===== src/rtl/keypad_pkg.sv =====
// Shared definitions for the keypad emulator and the scanner that talks to it:
// FSM states, bounce LFSR constants and key_num field positions.
package keypad_pkg;

   typedef enum logic [2:0] {
      StIdle,
      StPressBounce,
      StHold,
      StReleaseBounce,
      StGap
   } state_t;

   localparam logic [15:0] LFSR_SEED = 16'hACE1;
   // Taps 16,14,13,11 expressed as bit positions 0,2,3,5 of a right-shifting register
   localparam logic [15:0] LFSR_TAPS = 16'h002D;

   localparam int unsigned ROW_MSB = 3;
   localparam int unsigned ROW_LSB = 2;
   localparam int unsigned COL_MSB = 1;
   localparam int unsigned COL_LSB = 0;

   localparam logic [3:0] KEY_IDLE = 4'b1111;

   function automatic logic [15:0] lfsr_step(input logic [15:0] q);
      return {^(q & LFSR_TAPS), q[15:1]};
   endfunction

endpackage


===== src/rtl/lfsr16.sv =====
// 16-bit Fibonacci LFSR used as a contact-bounce source; seeded only by reset.
module lfsr16
   import keypad_pkg::*;
(
   input  logic        clk,
   input  logic        rst,
   input  logic        enable,
   output logic [15:0] q
);

   always_ff @(posedge clk or posedge rst) begin
      if (rst) begin
         q <= LFSR_SEED;
      end else if (enable) begin
         q <= lfsr_step(q);
      end
   end

endmodule


===== src/rtl/keypad_emulator.sv =====
// Device side of a 4x4 column-scan keypad: takes key-press commands and drives
// the row lines against the scanned column, with bounce on press and release.
module keypad_emulator
   import keypad_pkg::*;
#(
   parameter int unsigned HOLD_CYCLES   = 200000,
   parameter int unsigned BOUNCE_CYCLES = 2000,
   parameter int unsigned GAP_CYCLES    = 200000
) (
   input  logic       clk,
   input  logic       rst,
   input  logic       key_valid,
   input  logic [3:0] key_num,
   output logic       key_ready,
   input  logic [3:0] KEY_C,
   output logic [3:0] KEY_R,
   output logic       busy,
   output logic       done
);

   localparam logic [31:0] HOLD_LEN   = 32'(HOLD_CYCLES - 1);
   localparam logic [31:0] BOUNCE_LEN = 32'(BOUNCE_CYCLES - 1);
   localparam logic [31:0] GAP_LEN    = 32'(GAP_CYCLES - 1);

   state_t      state_q, state_d;
   logic [31:0] cnt_q, cnt_d;
   logic [3:0]  key_q, key_d;
   logic        contact_q, contact_d;
   logic        done_q, done_d;
   logic [15:0] lfsr_q, lfsr_nxt;
   logic        lfsr_en;

   assign lfsr_en  = (state_q == StPressBounce) || (state_q == StReleaseBounce);
   // Value the LFSR will hold next cycle, so the registered contact lines up with it
   assign lfsr_nxt = lfsr_en ? lfsr_step(lfsr_q) : lfsr_q;

   lfsr16 u_lfsr (
      .clk    (clk),
      .rst    (rst),
      .enable (lfsr_en),
      .q      (lfsr_q)
   );

   always_comb begin
      state_d = state_q;
      cnt_d   = cnt_q;
      key_d   = key_q;
      done_d  = 1'b0;
      unique case (state_q)
         StIdle: begin
            if (key_valid) begin
               key_d = key_num;
               if (BOUNCE_CYCLES == 0) begin
                  state_d = StHold;
                  cnt_d   = HOLD_LEN;
               end else begin
                  state_d = StPressBounce;
                  cnt_d   = BOUNCE_LEN;
               end
            end
         end
         StPressBounce: begin
            if (cnt_q == 32'd0) begin
               state_d = StHold;
               cnt_d   = HOLD_LEN;
            end else begin
               cnt_d = cnt_q - 32'd1;
            end
         end
         StHold: begin
            if (cnt_q != 32'd0) begin
               cnt_d = cnt_q - 32'd1;
            end else if (BOUNCE_CYCLES == 0) begin
               state_d = StGap;
               cnt_d   = GAP_LEN;
            end else begin
               state_d = StReleaseBounce;
               cnt_d   = BOUNCE_LEN;
            end
         end
         StReleaseBounce: begin
            if (cnt_q == 32'd0) begin
               state_d = StGap;
               cnt_d   = GAP_LEN;
            end else begin
               cnt_d = cnt_q - 32'd1;
            end
         end
         StGap: begin
            if (cnt_q == 32'd0) begin
               state_d = StIdle;
               done_d  = 1'b1;
            end else begin
               cnt_d = cnt_q - 32'd1;
            end
         end
         default: begin
            state_d = StIdle;
            cnt_d   = 32'd0;
         end
      endcase
      contact_d = (state_d == StHold) ||
                  (((state_d == StPressBounce) || (state_d == StReleaseBounce)) && lfsr_nxt[0]);
   end

   always_ff @(posedge clk or posedge rst) begin
      if (rst) begin
         state_q   <= StIdle;
         cnt_q     <= 32'd0;
         key_q     <= 4'd0;
         contact_q <= 1'b0;
         done_q    <= 1'b0;
      end else begin
         state_q   <= state_d;
         cnt_q     <= cnt_d;
         key_q     <= key_d;
         contact_q <= contact_d;
         done_q    <= done_d;
      end
   end

   assign key_ready = (state_q == StIdle);
   assign busy      = ~key_ready;
   assign done      = done_q;

   always_comb begin
      KEY_R = KEY_IDLE;
      if (contact_q && !KEY_C[key_q[COL_MSB:COL_LSB]]) begin
         KEY_R = ~(4'b0001 << key_q[ROW_MSB:ROW_LSB]);
      end
   end

endmodule


===== config.mk =====
export PLATFORM = asap7
export DESIGN_NAME = keypad_emulator
export DESIGN_NICKNAME = d
export VERILOG_FILES = /design/src/rtl/keypad_pkg.sv /design/src/rtl/lfsr16.sv /design/src/rtl/keypad_emulator.sv
export SDC_FILE = /design/constraint.sdc
export NUM_CORES = 1
export LEC_CHECK = 0
export BUFFER_PORTS_ARGS = -buffer_cell BUFx3_ASAP7_75t_R
export CORE_AREA = 0.5 0.5 9.7 9.9
export CORNER = WC
export CTS_BUF_LIST = BUFx16f_ASAP7_75t_R
export DETAILED_ROUTE_END_ITERATION = 7
export DIE_AREA = 0 0 10.2 10.4
export PLACE_DENSITY = 0.85
export SYNTH_ARGS = -nofsm -noshare
export SYNTH_HDL_FRONTEND = slang
export SYNTH_SLANG_ARGS = --single-unit

===== constraint.sdc =====
# times in ps, capacitances in fF
create_clock -name clk -period 1240 [get_ports clk]
set_input_delay 62 -clock clk [delete_from_list [all_inputs] [get_ports clk]]
set_output_delay 62 -clock clk [all_outputs]
set_load 2 [all_outputs]

==> results summary, run 1 <==
The simple-gate share of the synthesized area came out at 0.234. The worst path setup slack after routing came out at 680 ps. The total of hold buffers inserted after clock tree synthesis came out at 0. The register-to-register path setup slack came out at 680 ps. Counting flops with an async set or reset pin after synthesis yields a share of 1.00.

The post-placement setup slack came out at 686 ps. The placed instance count came out at 458. The leakage dissipation came out at between 600 and 700 nW. The M3 wirelength from detailed routing came out at ~420 um.

The clock arrives with 4.60 ps of skew. The startpoint identified for the worst register-to-register timing path is state_q[0]. The main combinational cell family by area after synthesis is simple AND/OR/NAND/NOR gates. The overall overflow remaining after global route is 0.

Timing would allow up to 1790 MHz. The post-CTS repair timing setup buffer count is 0. The cell family contributing the most delay on the critical path is compound AO/OA/AOI/OAI gates. The ratio of cells with drive above 1 in the final layout came out at 0.235. After layout, the minimum clock period comes to 560 ps. The worst path required time came out at around 1300 ps. The worst reg2reg path depth is 6. The maximum number of pins on one net before global-route repair came out at 36.

The floorplan step set the die width to 10.2 um. The post-route worst hold slack came out at roughly 32 ps. The number of pins exceeding their max-slew limit in the final report is 0. The via density per instance came out at 6.87. The area share of fa/ha/maj cells after synthesis came out at 0.00267. The delay of the slowest cell on the worst path came out at approximately 120 ps.

The number of placement rows is 34. The number of global-route vias before repair came to 2974. For hold timing, the worst endpoint is key_q[1]. Traced cell by cell, the critical path runs through INVx1 > NAND2x2 > AOI21x1 > AO21x1 > AO221x1 > OA211x2. The routed via count is 3248. The number of sinks driven by the clock tree is 57.

The xor and xnor area share after synthesis is 0.0398. For this run, the leading register cell type out of synthesis is DFFASRHQNx1_ASAP7_75t_R. The count of synthesis-stage warnings from yosys came out at 1. The launching element type of the critical path is a register. In this run the cell area measured after placement is 53.2 um2. The run finished with clean final reports. The insertion delay to the later sink of the worst-skew pair is 64 ps. The endpoint identified for the worst register-to-register timing path is contact_q.

In this run the remaining antenna-violating nets after routing total 0. The top-level I/O count came out at 18. The starting density of the core is 0.586.

For the pin with the worst max-slew slack, the measured transition is 227 ps. For the worst setup path, the data arrival time is 610 ps. The final routed DRC violation total is 0. The pre-antenna-repair detailed-routing pass consisted of 4 iterations. In this run, synthesis produced a sequential element count of 57. The number of I/O port buffers came out at 17. Relative to the synthesized area, the layout overhead comes to 14.9%. The netlist area before placement is 49.1 um2. The netlist uses 43 different library cells.

The number of resized instances in the post-cts repair step came out at 0. The number of buffers and inverters on the critical path is 1. In this run the clock root is driven by a BUFx16f_ASAP7_75t_R.

Registers take 21.6 um2. The wire length on M2 came out at about 280 um. The core area is about 84 um2. The worst setup path is of the register to register kind. Dividing the final minimum period by the clock period gives 0.451. The combined global-route utilization of all metal layers is 0.100.

Setup repair after global routing left no endpoint under its margin. The overall power is around 0.26 mW. The die covers 106 um2.

After routing, the total negative slack on setup checks comes to 0 ps. The average detailed-routed wire length per instance is 1.69 um. In this run the most critical hold path is launched from key_num[1]. In this run the vertical extent of the chip is 10.4 um. The fraction of the core area covered by cells at the end of the flow is 0.674. The number of standard cells in the final layout excluding fillers came out at 473. The power density over cell area came out at 4640 mW/mm2.

The first global-routing pass estimated 1.36 mm of wire. The post-synthesis cell count came out at 334. The share of the yosys chip area belonging to registers is 0.440.

TritonCTS built the clock tree. The HPWL after detailed placement is 581 um. The number of stages on the worst hold path is 2. For this design, the slowest cell found on the critical path is NAND2x2_ASAP7_75t_R. The net count reported at finish is 412.

The antenna cell count is 0. The filler cell count in the final layout is about 400. The compound-cell area share of the yosys netlist is 0.204.

In this run the worst hold path is classified as primary input to register. Detailed routing placed a total of 77 um of wire on M4. The average instance in the mapped netlist occupies between 0.1 and 0.15 um2. Summed over all layers, the routed wires come to ~800 um.

The CTS buffer count is 9. Setup violations remaining at the end of the flow were counted as 0. The multi-input combinational cells in the finished layout cover a total of 23.6 um2. The first routing iteration left 99 violations. The worst slew margin relative to its limit is 0.290.

The total non-filler cell area in the finished layout is 56.4 um2. The number of buffers between clock root and the deepest sink came out at 2. The element type at the critical path end is a register. The maximum fanout along the worst path is 21. The clock-pin slew of the registers on the worst-case setup and hold paths is 14 ps. In this run the number of H-tree levels came out at 3. The max-cap check violation count is 0. The global placement routability congestion came out at 0.578. The largest vdd supply drop is 0.00169 V. The number of failing hold endpoints at the final stage is 0.
==> layer usage <==
layer | up-vias | GRT usage | part of all wire
M1 | 1232 | - | -
M2 | 1818 | 0.239 | 0.35
M3 | 185 | 0.202 | 0.53
M4 | 13 | 0.0256 | 0.096
M5 | 0 | 0.0270 | 0.015
M6 | 0 | 0 | 0
M7 | - | 0 | 0
==> worst max-delay path by stage <==
stage,slack [ps],cells past startpoint,startpoint,endpoint
floorplan,763,7,cnt_q[17],cnt_q[31]
global placement,696,6,cnt_q[16],cnt_q[2]
detailed placement,686,6,cnt_q[16],cnt_q[2]
CTS,688,6,state_q[0],contact_q
global route,663,6,state_q[0],contact_q
finish,680,6,state_q[0],contact_q
==> final cells by class <==
cell class / instances / share of cell area
Tap cell: 68 / 0.0351
Multi-Input combinational cell: 217 / 0.419
Clock buffer: 9 / 0.0511
Inverter: 40 / 0.0325
Tie cell: 57 / 0.0442
Clock inverter: 6 / 0.00646
Sequential cell: 57 / 0.383
Timing Repair Buffer: 19 / 0.0289
==> cells by family (layout without fill, tap and decap cells) <==
| group | count (synthesis) | count (layout) |
|---|---|---|
| AO/OA/AOI/OAI | 89 | 89 |
| XOR/XNOR | 12 | 12 |
| adder cells (fa/ha/maj) | 1 | 1 |
| buffers and inverters | 59 | 74 |
| flip-flops | 57 | 57 |
| other | 1 | 57 |
| AND/OR/NAND/NOR | 115 | 115 |
==> cell usage in the layout (no fill, tap or decap), types with 3 or more instances in the layout <==
cell type,instances
DFFASRHQNx1_ASAP7_75t_R,57
TIEHIx1_ASAP7_75t_R,57
INVx1_ASAP7_75t_R,39
AOI21x1_ASAP7_75t_R,32
AND3x1_ASAP7_75t_R,26
NAND2x1_ASAP7_75t_R,21
AO21x1_ASAP7_75t_R,20
AND4x1_ASAP7_75t_R,17
BUFx3_ASAP7_75t_R,17
AND2x2_ASAP7_75t_R,12
OA21x2_ASAP7_75t_R,11
OAI21x1_ASAP7_75t_R,10
BUFx16f_ASAP7_75t_R,9
OR3x1_ASAP7_75t_R,8
XNOR2x2_ASAP7_75t_R,6
OR2x2_ASAP7_75t_R,5
OA211x2_ASAP7_75t_R,5
OR4x1_ASAP7_75t_R,5
AND4x2_ASAP7_75t_R,4
XOR2x2_ASAP7_75t_R,4
INVx2_ASAP7_75t_R,4
NOR2x1_ASAP7_75t_R,3
AOI22x1_ASAP7_75t_R,3
NAND3x1_ASAP7_75t_R,3
==> state kept, by name, summed over array words and instances (netlist names) <==
signal / cells
key_q: 4
done: 1
cnt_q: 32
u_lfsr.q: 16
contact_q: 1
state_q: 3
==> cells in the mapped netlist, types with 2 or more instances <==
cell | instances | share of area
AND2x2_ASAP7_75t_R | 12 | 0.021
AND2x4_ASAP7_75t_R | 2 | 0.0059
AND3x1_ASAP7_75t_R | 26 | 0.046
AND4x1_ASAP7_75t_R | 17 | 0.035
AND4x2_ASAP7_75t_R | 4 | 0.0095
AND5x2_ASAP7_75t_R | 2 | 0.012
AO21x1_ASAP7_75t_R | 20 | 0.036
AO221x1_ASAP7_75t_R | 2 | 0.0059
AO22x2_ASAP7_75t_R | 2 | 0.0059
AOI21x1_ASAP7_75t_R | 32 | 0.076
AOI22x1_ASAP7_75t_R | 3 | 0.0089
BUFx2_ASAP7_75t_R | 9 | 0.013
BUFx3_ASAP7_75t_R | 3 | 0.0053
BUFx6f_ASAP7_75t_R | 5 | 0.015
DFFASRHQNx1_ASAP7_75t_R | 57 | 0.44
INVx1_ASAP7_75t_R | 39 | 0.035
NAND2x1_ASAP7_75t_R | 21 | 0.037
NAND3x1_ASAP7_75t_R | 3 | 0.0098
NOR2x1_ASAP7_75t_R | 3 | 0.0053
NOR2x2_ASAP7_75t_R | 2 | 0.0059
OA211x2_ASAP7_75t_R | 5 | 0.012
OA21x2_ASAP7_75t_R | 11 | 0.023
OAI21x1_ASAP7_75t_R | 10 | 0.024
OR2x2_ASAP7_75t_R | 5 | 0.0089
OR3x1_ASAP7_75t_R | 8 | 0.014
OR4x1_ASAP7_75t_R | 5 | 0.010
XNOR2x1_ASAP7_75t_R | 2 | 0.0071
XNOR2x2_ASAP7_75t_R | 6 | 0.020
XOR2x2_ASAP7_75t_R | 4 | 0.013
==> where the power goes <==
group	switching, mW	total (mW)	internal [mW]
logic	0.0521	0.116	0.0639
registers	0.0202	0.0863	0.0660
clock network	0.0194	0.0592	0.0398
No activity file was read; power rests on OpenSTA's default activity.
==> inputs of run 2 (changes only) <==
Settings changed: ABC_AREA set to 1, CORE_AREA 0.5 0.5 9.7 9.9 to 0.5 0.5 10.1 10.3, DIE_AREA 0 0 10.2 10.4 to 0 0 10.6 10.8, PLACE_DENSITY 0.85 to 0.84.
Clock period 1240 ps to 580 ps, I/O delays scaled along.
==> run 2 against run 1 <==
Effect of this change:
- sequential power is 30% lower
- count of clock-buffer cells in the layout unchanged
- first-iteration DRC count shrank 25%
- combinational power shrank 95%
- clock skew rose by 0.90 ps
- via count is 12% higher
- hold slack worse by 21 ps
- critical path depth rose by 4
- non-clock buffer count grew 7
- fmax hardly changed
- sequential share of layout area decreased by 3.8 points
- critical path type unchanged
- critical endpoint is now cnt_q[29]
- largest power group is now clock
- highest routed layer unchanged
==> results summary, run 2 <==
The worst reg2reg path depth came to 10 (+4). The netlist area before placement is 53.2 um2 (+8.4%). The number of global-route vias before repair came out at 3373 (+13%). The final routed DRC violation total came to 0 (unchanged). The cell with the biggest individual delay on the critical path is DFFASRHQNx1_ASAP7_75t_R. The number of pins exceeding their max-slew limit in the final report was 0 (unchanged).

In this run the critical register-to-register path is captured at cnt_q[29]. The number of buffers between clock root and the deepest sink was 2 (unchanged). The flip-flop and latch area is 21.6 um2 (unchanged). The core area was 92.9 um2 (+11%). The worst path setup slack after routing came out at 20.7 ps (-660 ps).

Ranked by flip-flop count, first place goes to cnt_q. The die span in y was 10.8 um (+3.8%). The worst slew margin relative to its limit is 0.355 (+0.0651). In the layout the commonest cells are DFFASRHQNx1_ASAP7_75t_R (57), TIEHIx1_ASAP7_75t_R (57), NAND2x1_ASAP7_75t_R (49).

The number of I/O port buffers is 17 (unchanged). The cell type contributing the most total cell area after synthesis is DFFASRHQNx1_ASAP7_75t_R. The number of failing setup endpoints in the final timing report is 0 (unchanged).

The flip-flop count of the largest register after layout came out at 32 (unchanged). The routed via count came out at 3623 (+12%). Setup repair after global routing left no endpoint under its margin. The number of sinks driven by the clock tree is 57 (unchanged). The most prevalent standard cell on the critical path is NAND2x2_ASAP7_75t_R. TritonCTS built the clock tree.

The number of stages on the worst hold path is 3 (+1). The largest vdd supply drop is 0.00162 V (-4.5%). The top-area cell type share of the netlist area came out at 0.406 (-0.0340). DFFASRHQNx1_ASAP7_75t_R is the most common cell in the netlist.

The die footprint came out at 114 um2 (+7.9%). The primary flip-flop cell chosen by synthesis mapping is DFFASRHQNx1_ASAP7_75t_R. The arrival time reported for the critical path endpoint is 611 ps (about the same).

The slew at the pin closest to its max-slew limit was 207 ps (-20.8 ps). The timing-limited maximum frequency is 1790 MHz (about the same). The area growth from synthesis to layout came out at 17.7%. The startpoint identified for the worst hold timing path is key_num[1]. The post-CTS repair timing setup buffer count came out at 0 (unchanged).

The post-synthesis cell count is 391 (+17%). The share of synthesized registers carrying an async set or reset came out at 1.00 (unchanged). The total of hold buffers inserted after clock tree synthesis is 0 (unchanged). The number of unique standard cell types used by synthesis came out at 28 (-35%). The startpoint identified for the worst register-to-register timing path is cnt_q[0]. The critical path is of the register to register type. The clock skew after layout is 5.50 ps (+0.902 ps).

The post-placement setup slack came out at 30.3 ps (-655 ps). The commonest cells after synthesis are DFFASRHQNx1_ASAP7_75t_R (57), NAND2x1_ASAP7_75t_R (49), AO21x1_ASAP7_75t_R (45), INVx1_ASAP7_75t_R (40), NOR2x1_ASAP7_75t_R (40). The final worst-path cycle share came to 0.964 (+0.513). The CTS buffer count is 9 (unchanged). The register-to-register path setup slack is 21 ps (-660 ps). The antenna cell count came out at 0 (unchanged). The HPWL after detailed placement is 664 um (+14%). The number of design-rule violations left by the first detailed-router iteration came out at 74 (-25%). The net count reported at finish came out at 484 (+17%). The residual antenna-violating net count after detailed routing is 0 (unchanged).

The global placement routability congestion was 0.552 (-4.4%). Traced cell by cell, the critical path runs through NAND2x2 > NOR2x2 > NAND2x2 > NOR2x2 > NAND3x1 > NAND2x2 > INVx3 > NAND2x2 > NAND2x1 > NOR2x1. The average detailed-routed wire length per instance was 1.65 um (-2.3%).

After synthesis, the cell types taking the most area are DFFASRHQNx1_ASAP7_75t_R (41%), NAND2x1_ASAP7_75t_R (8.1%), AO21x1_ASAP7_75t_R (7.4%). The maximum fanout along the worst path is 21 (unchanged). The maximum number of pins on one net before global-route repair is 42 (+17%). STA classifies the critical path startpoint as a register. The register bit count reported by yosys is 57 (unchanged). The total wire length came to 907 um (+14%). The overall overflow remaining after global route is 0 (unchanged). The count of synthesis-stage warnings from yosys is 1 (unchanged).

The number of failing hold endpoints at the final stage is 0 (unchanged). CTS placed an instance of BUFx16f_ASAP7_75t_R at the clock tree root. The first-pass iteration count of the detailed router came to 4 (unchanged).

The leakage dissipation came to 733 nW (+20%). The delay of the slowest cell on the worst path came out at 117 ps (-7 ps). The count of H-tree levels built during CTS is 3 (unchanged). The number of resized instances in the post-cts repair step came out at 0 (unchanged).

The max-cap check violation count came out at 0 (unchanged). The worst setup path is captured at a register. The filler cell count in the final layout is 463 (+15%). The overall power is 0.204 mW (-22%). The starting density of the core is 0.573 (-0.0133). The share of the yosys chip area belonging to registers came out at 0.406 (-0.0340). The combined global-route utilization of all metal layers came out at 0.106 (+0.00646). The die boundary width came out at 10.6 um (+3.9%). The clock-pin slew of the registers on the worst-case setup and hold paths was 16 ps (+2 ps).

The number of placement rows is 36 (+5.9%). The largest registers in the layout are cnt_q: 32 flops, u_lfsr.q: 16 flops, key_q: 4 flops. The global-route wire length before repair came to 1.53 mm (+13%). The ratio of cells with drive above 1 in the final layout came out at 0.188 (-0.0463). The sum of negative setup slack is 0 ps (unchanged).

The worst path required time came out at 632 ps (-659 ps). The multi-input logic area came out at 28.6 um2 (+21%). The class of the tightest hold or removal check is primary input to register. The worst hold endpoint is key_q[1]. The run finished with clean final reports. The via density per instance is 6.59 (-4.1%). The power density over cell area is 3260 mW/mm2 (-30%). The top-level I/O count is 18 (unchanged). The time the worst path needs with I/O delays and setup came to 559 ps (-0.305 ps). The mean cell area of the mapped netlist was 0.136 um2 (-7.4%). The insertion delay to the later sink of the worst-skew pair was 66 ps (+2 ps).
[run 2: worst max-delay path by stage]
stage	endpoint	cells past startpoint	from
finish	cnt_q[29]	10	cnt_q[0]
global route	cnt_q[15]	10	cnt_q[0]
CTS	cnt_q[29]	10	cnt_q[0]
detailed placement	cnt_q[29]	10	cnt_q[0]
global placement	cnt_q[19]	11	cnt_q[0]
floorplan	cnt_q[19]	11	cnt_q[0]
[run 2: critical path: cells and delay by family, from the launching register on]
kind	cells	cell delay (ps)
flops	1	117
buf+inv	1	67
simple gates	9	353
[run 2: per-layer routing]
layer | GRT usage | wire, um | up-vias
M1 | - | - | 1388
M2 | 0.242 | 338 | 2040
M3 | 0.222 | 474 | 178
M4 | 0.0261 | 76 | 17
M5 | 0.0316 | 17 | 0
M6 | 0 | 0 | 0
M7 | 0 | 0 | -
[run 2: cell families (layout without fill, tap and decap cells)]
| kind of cell | after synthesis | after routing | share of synthesized area |
|---|---|---|---|
| flip-flops | 57 | 57 | 0.406 |
| AO/OA/AOI/OAI | 108 | 108 | 0.213 |
| XOR/XNOR | 6 | 6 | 0.0181 |
| buffers and inverters | 55 | 86 | 0.0556 |
| other | 1 | 57 | 0.000822 |
| AND/OR/NAND/NOR | 164 | 164 | 0.307 |
[run 2: stage by stage]
step,cell area (um2),std cells,hold WS [ps],util
floorplan,55.7,447,56.1,-
global placement,59.1,534,80.5,0.636
detailed placement,59.1,534,81.3,0.636
CTS,62.7,550,12.6,0.675
global route,62.7,550,11.3,0.675
finish,62.7,550,11.2,0.675
[run 2: layout make-up]
| cell class | count | area share |
|---|---|---|
| clock buffers | 9 | 0.0461 |
| clock inverters | 7 | 0.0107 |
| inverters | 44 | 0.0340 |
| multi-input cells | 278 | 0.457 |
| flip-flops and latches | 57 | 0.345 |
| well taps | 72 | 0.0335 |
| tie cells | 57 | 0.0398 |
| repair buffers | 26 | 0.0344 |
[run 2: power breakdown]
part,internal [mW],switching (mW)
Combinational,0.00127,0.00433
Sequential,0.0604,0
Clock,0.0885,0.0490
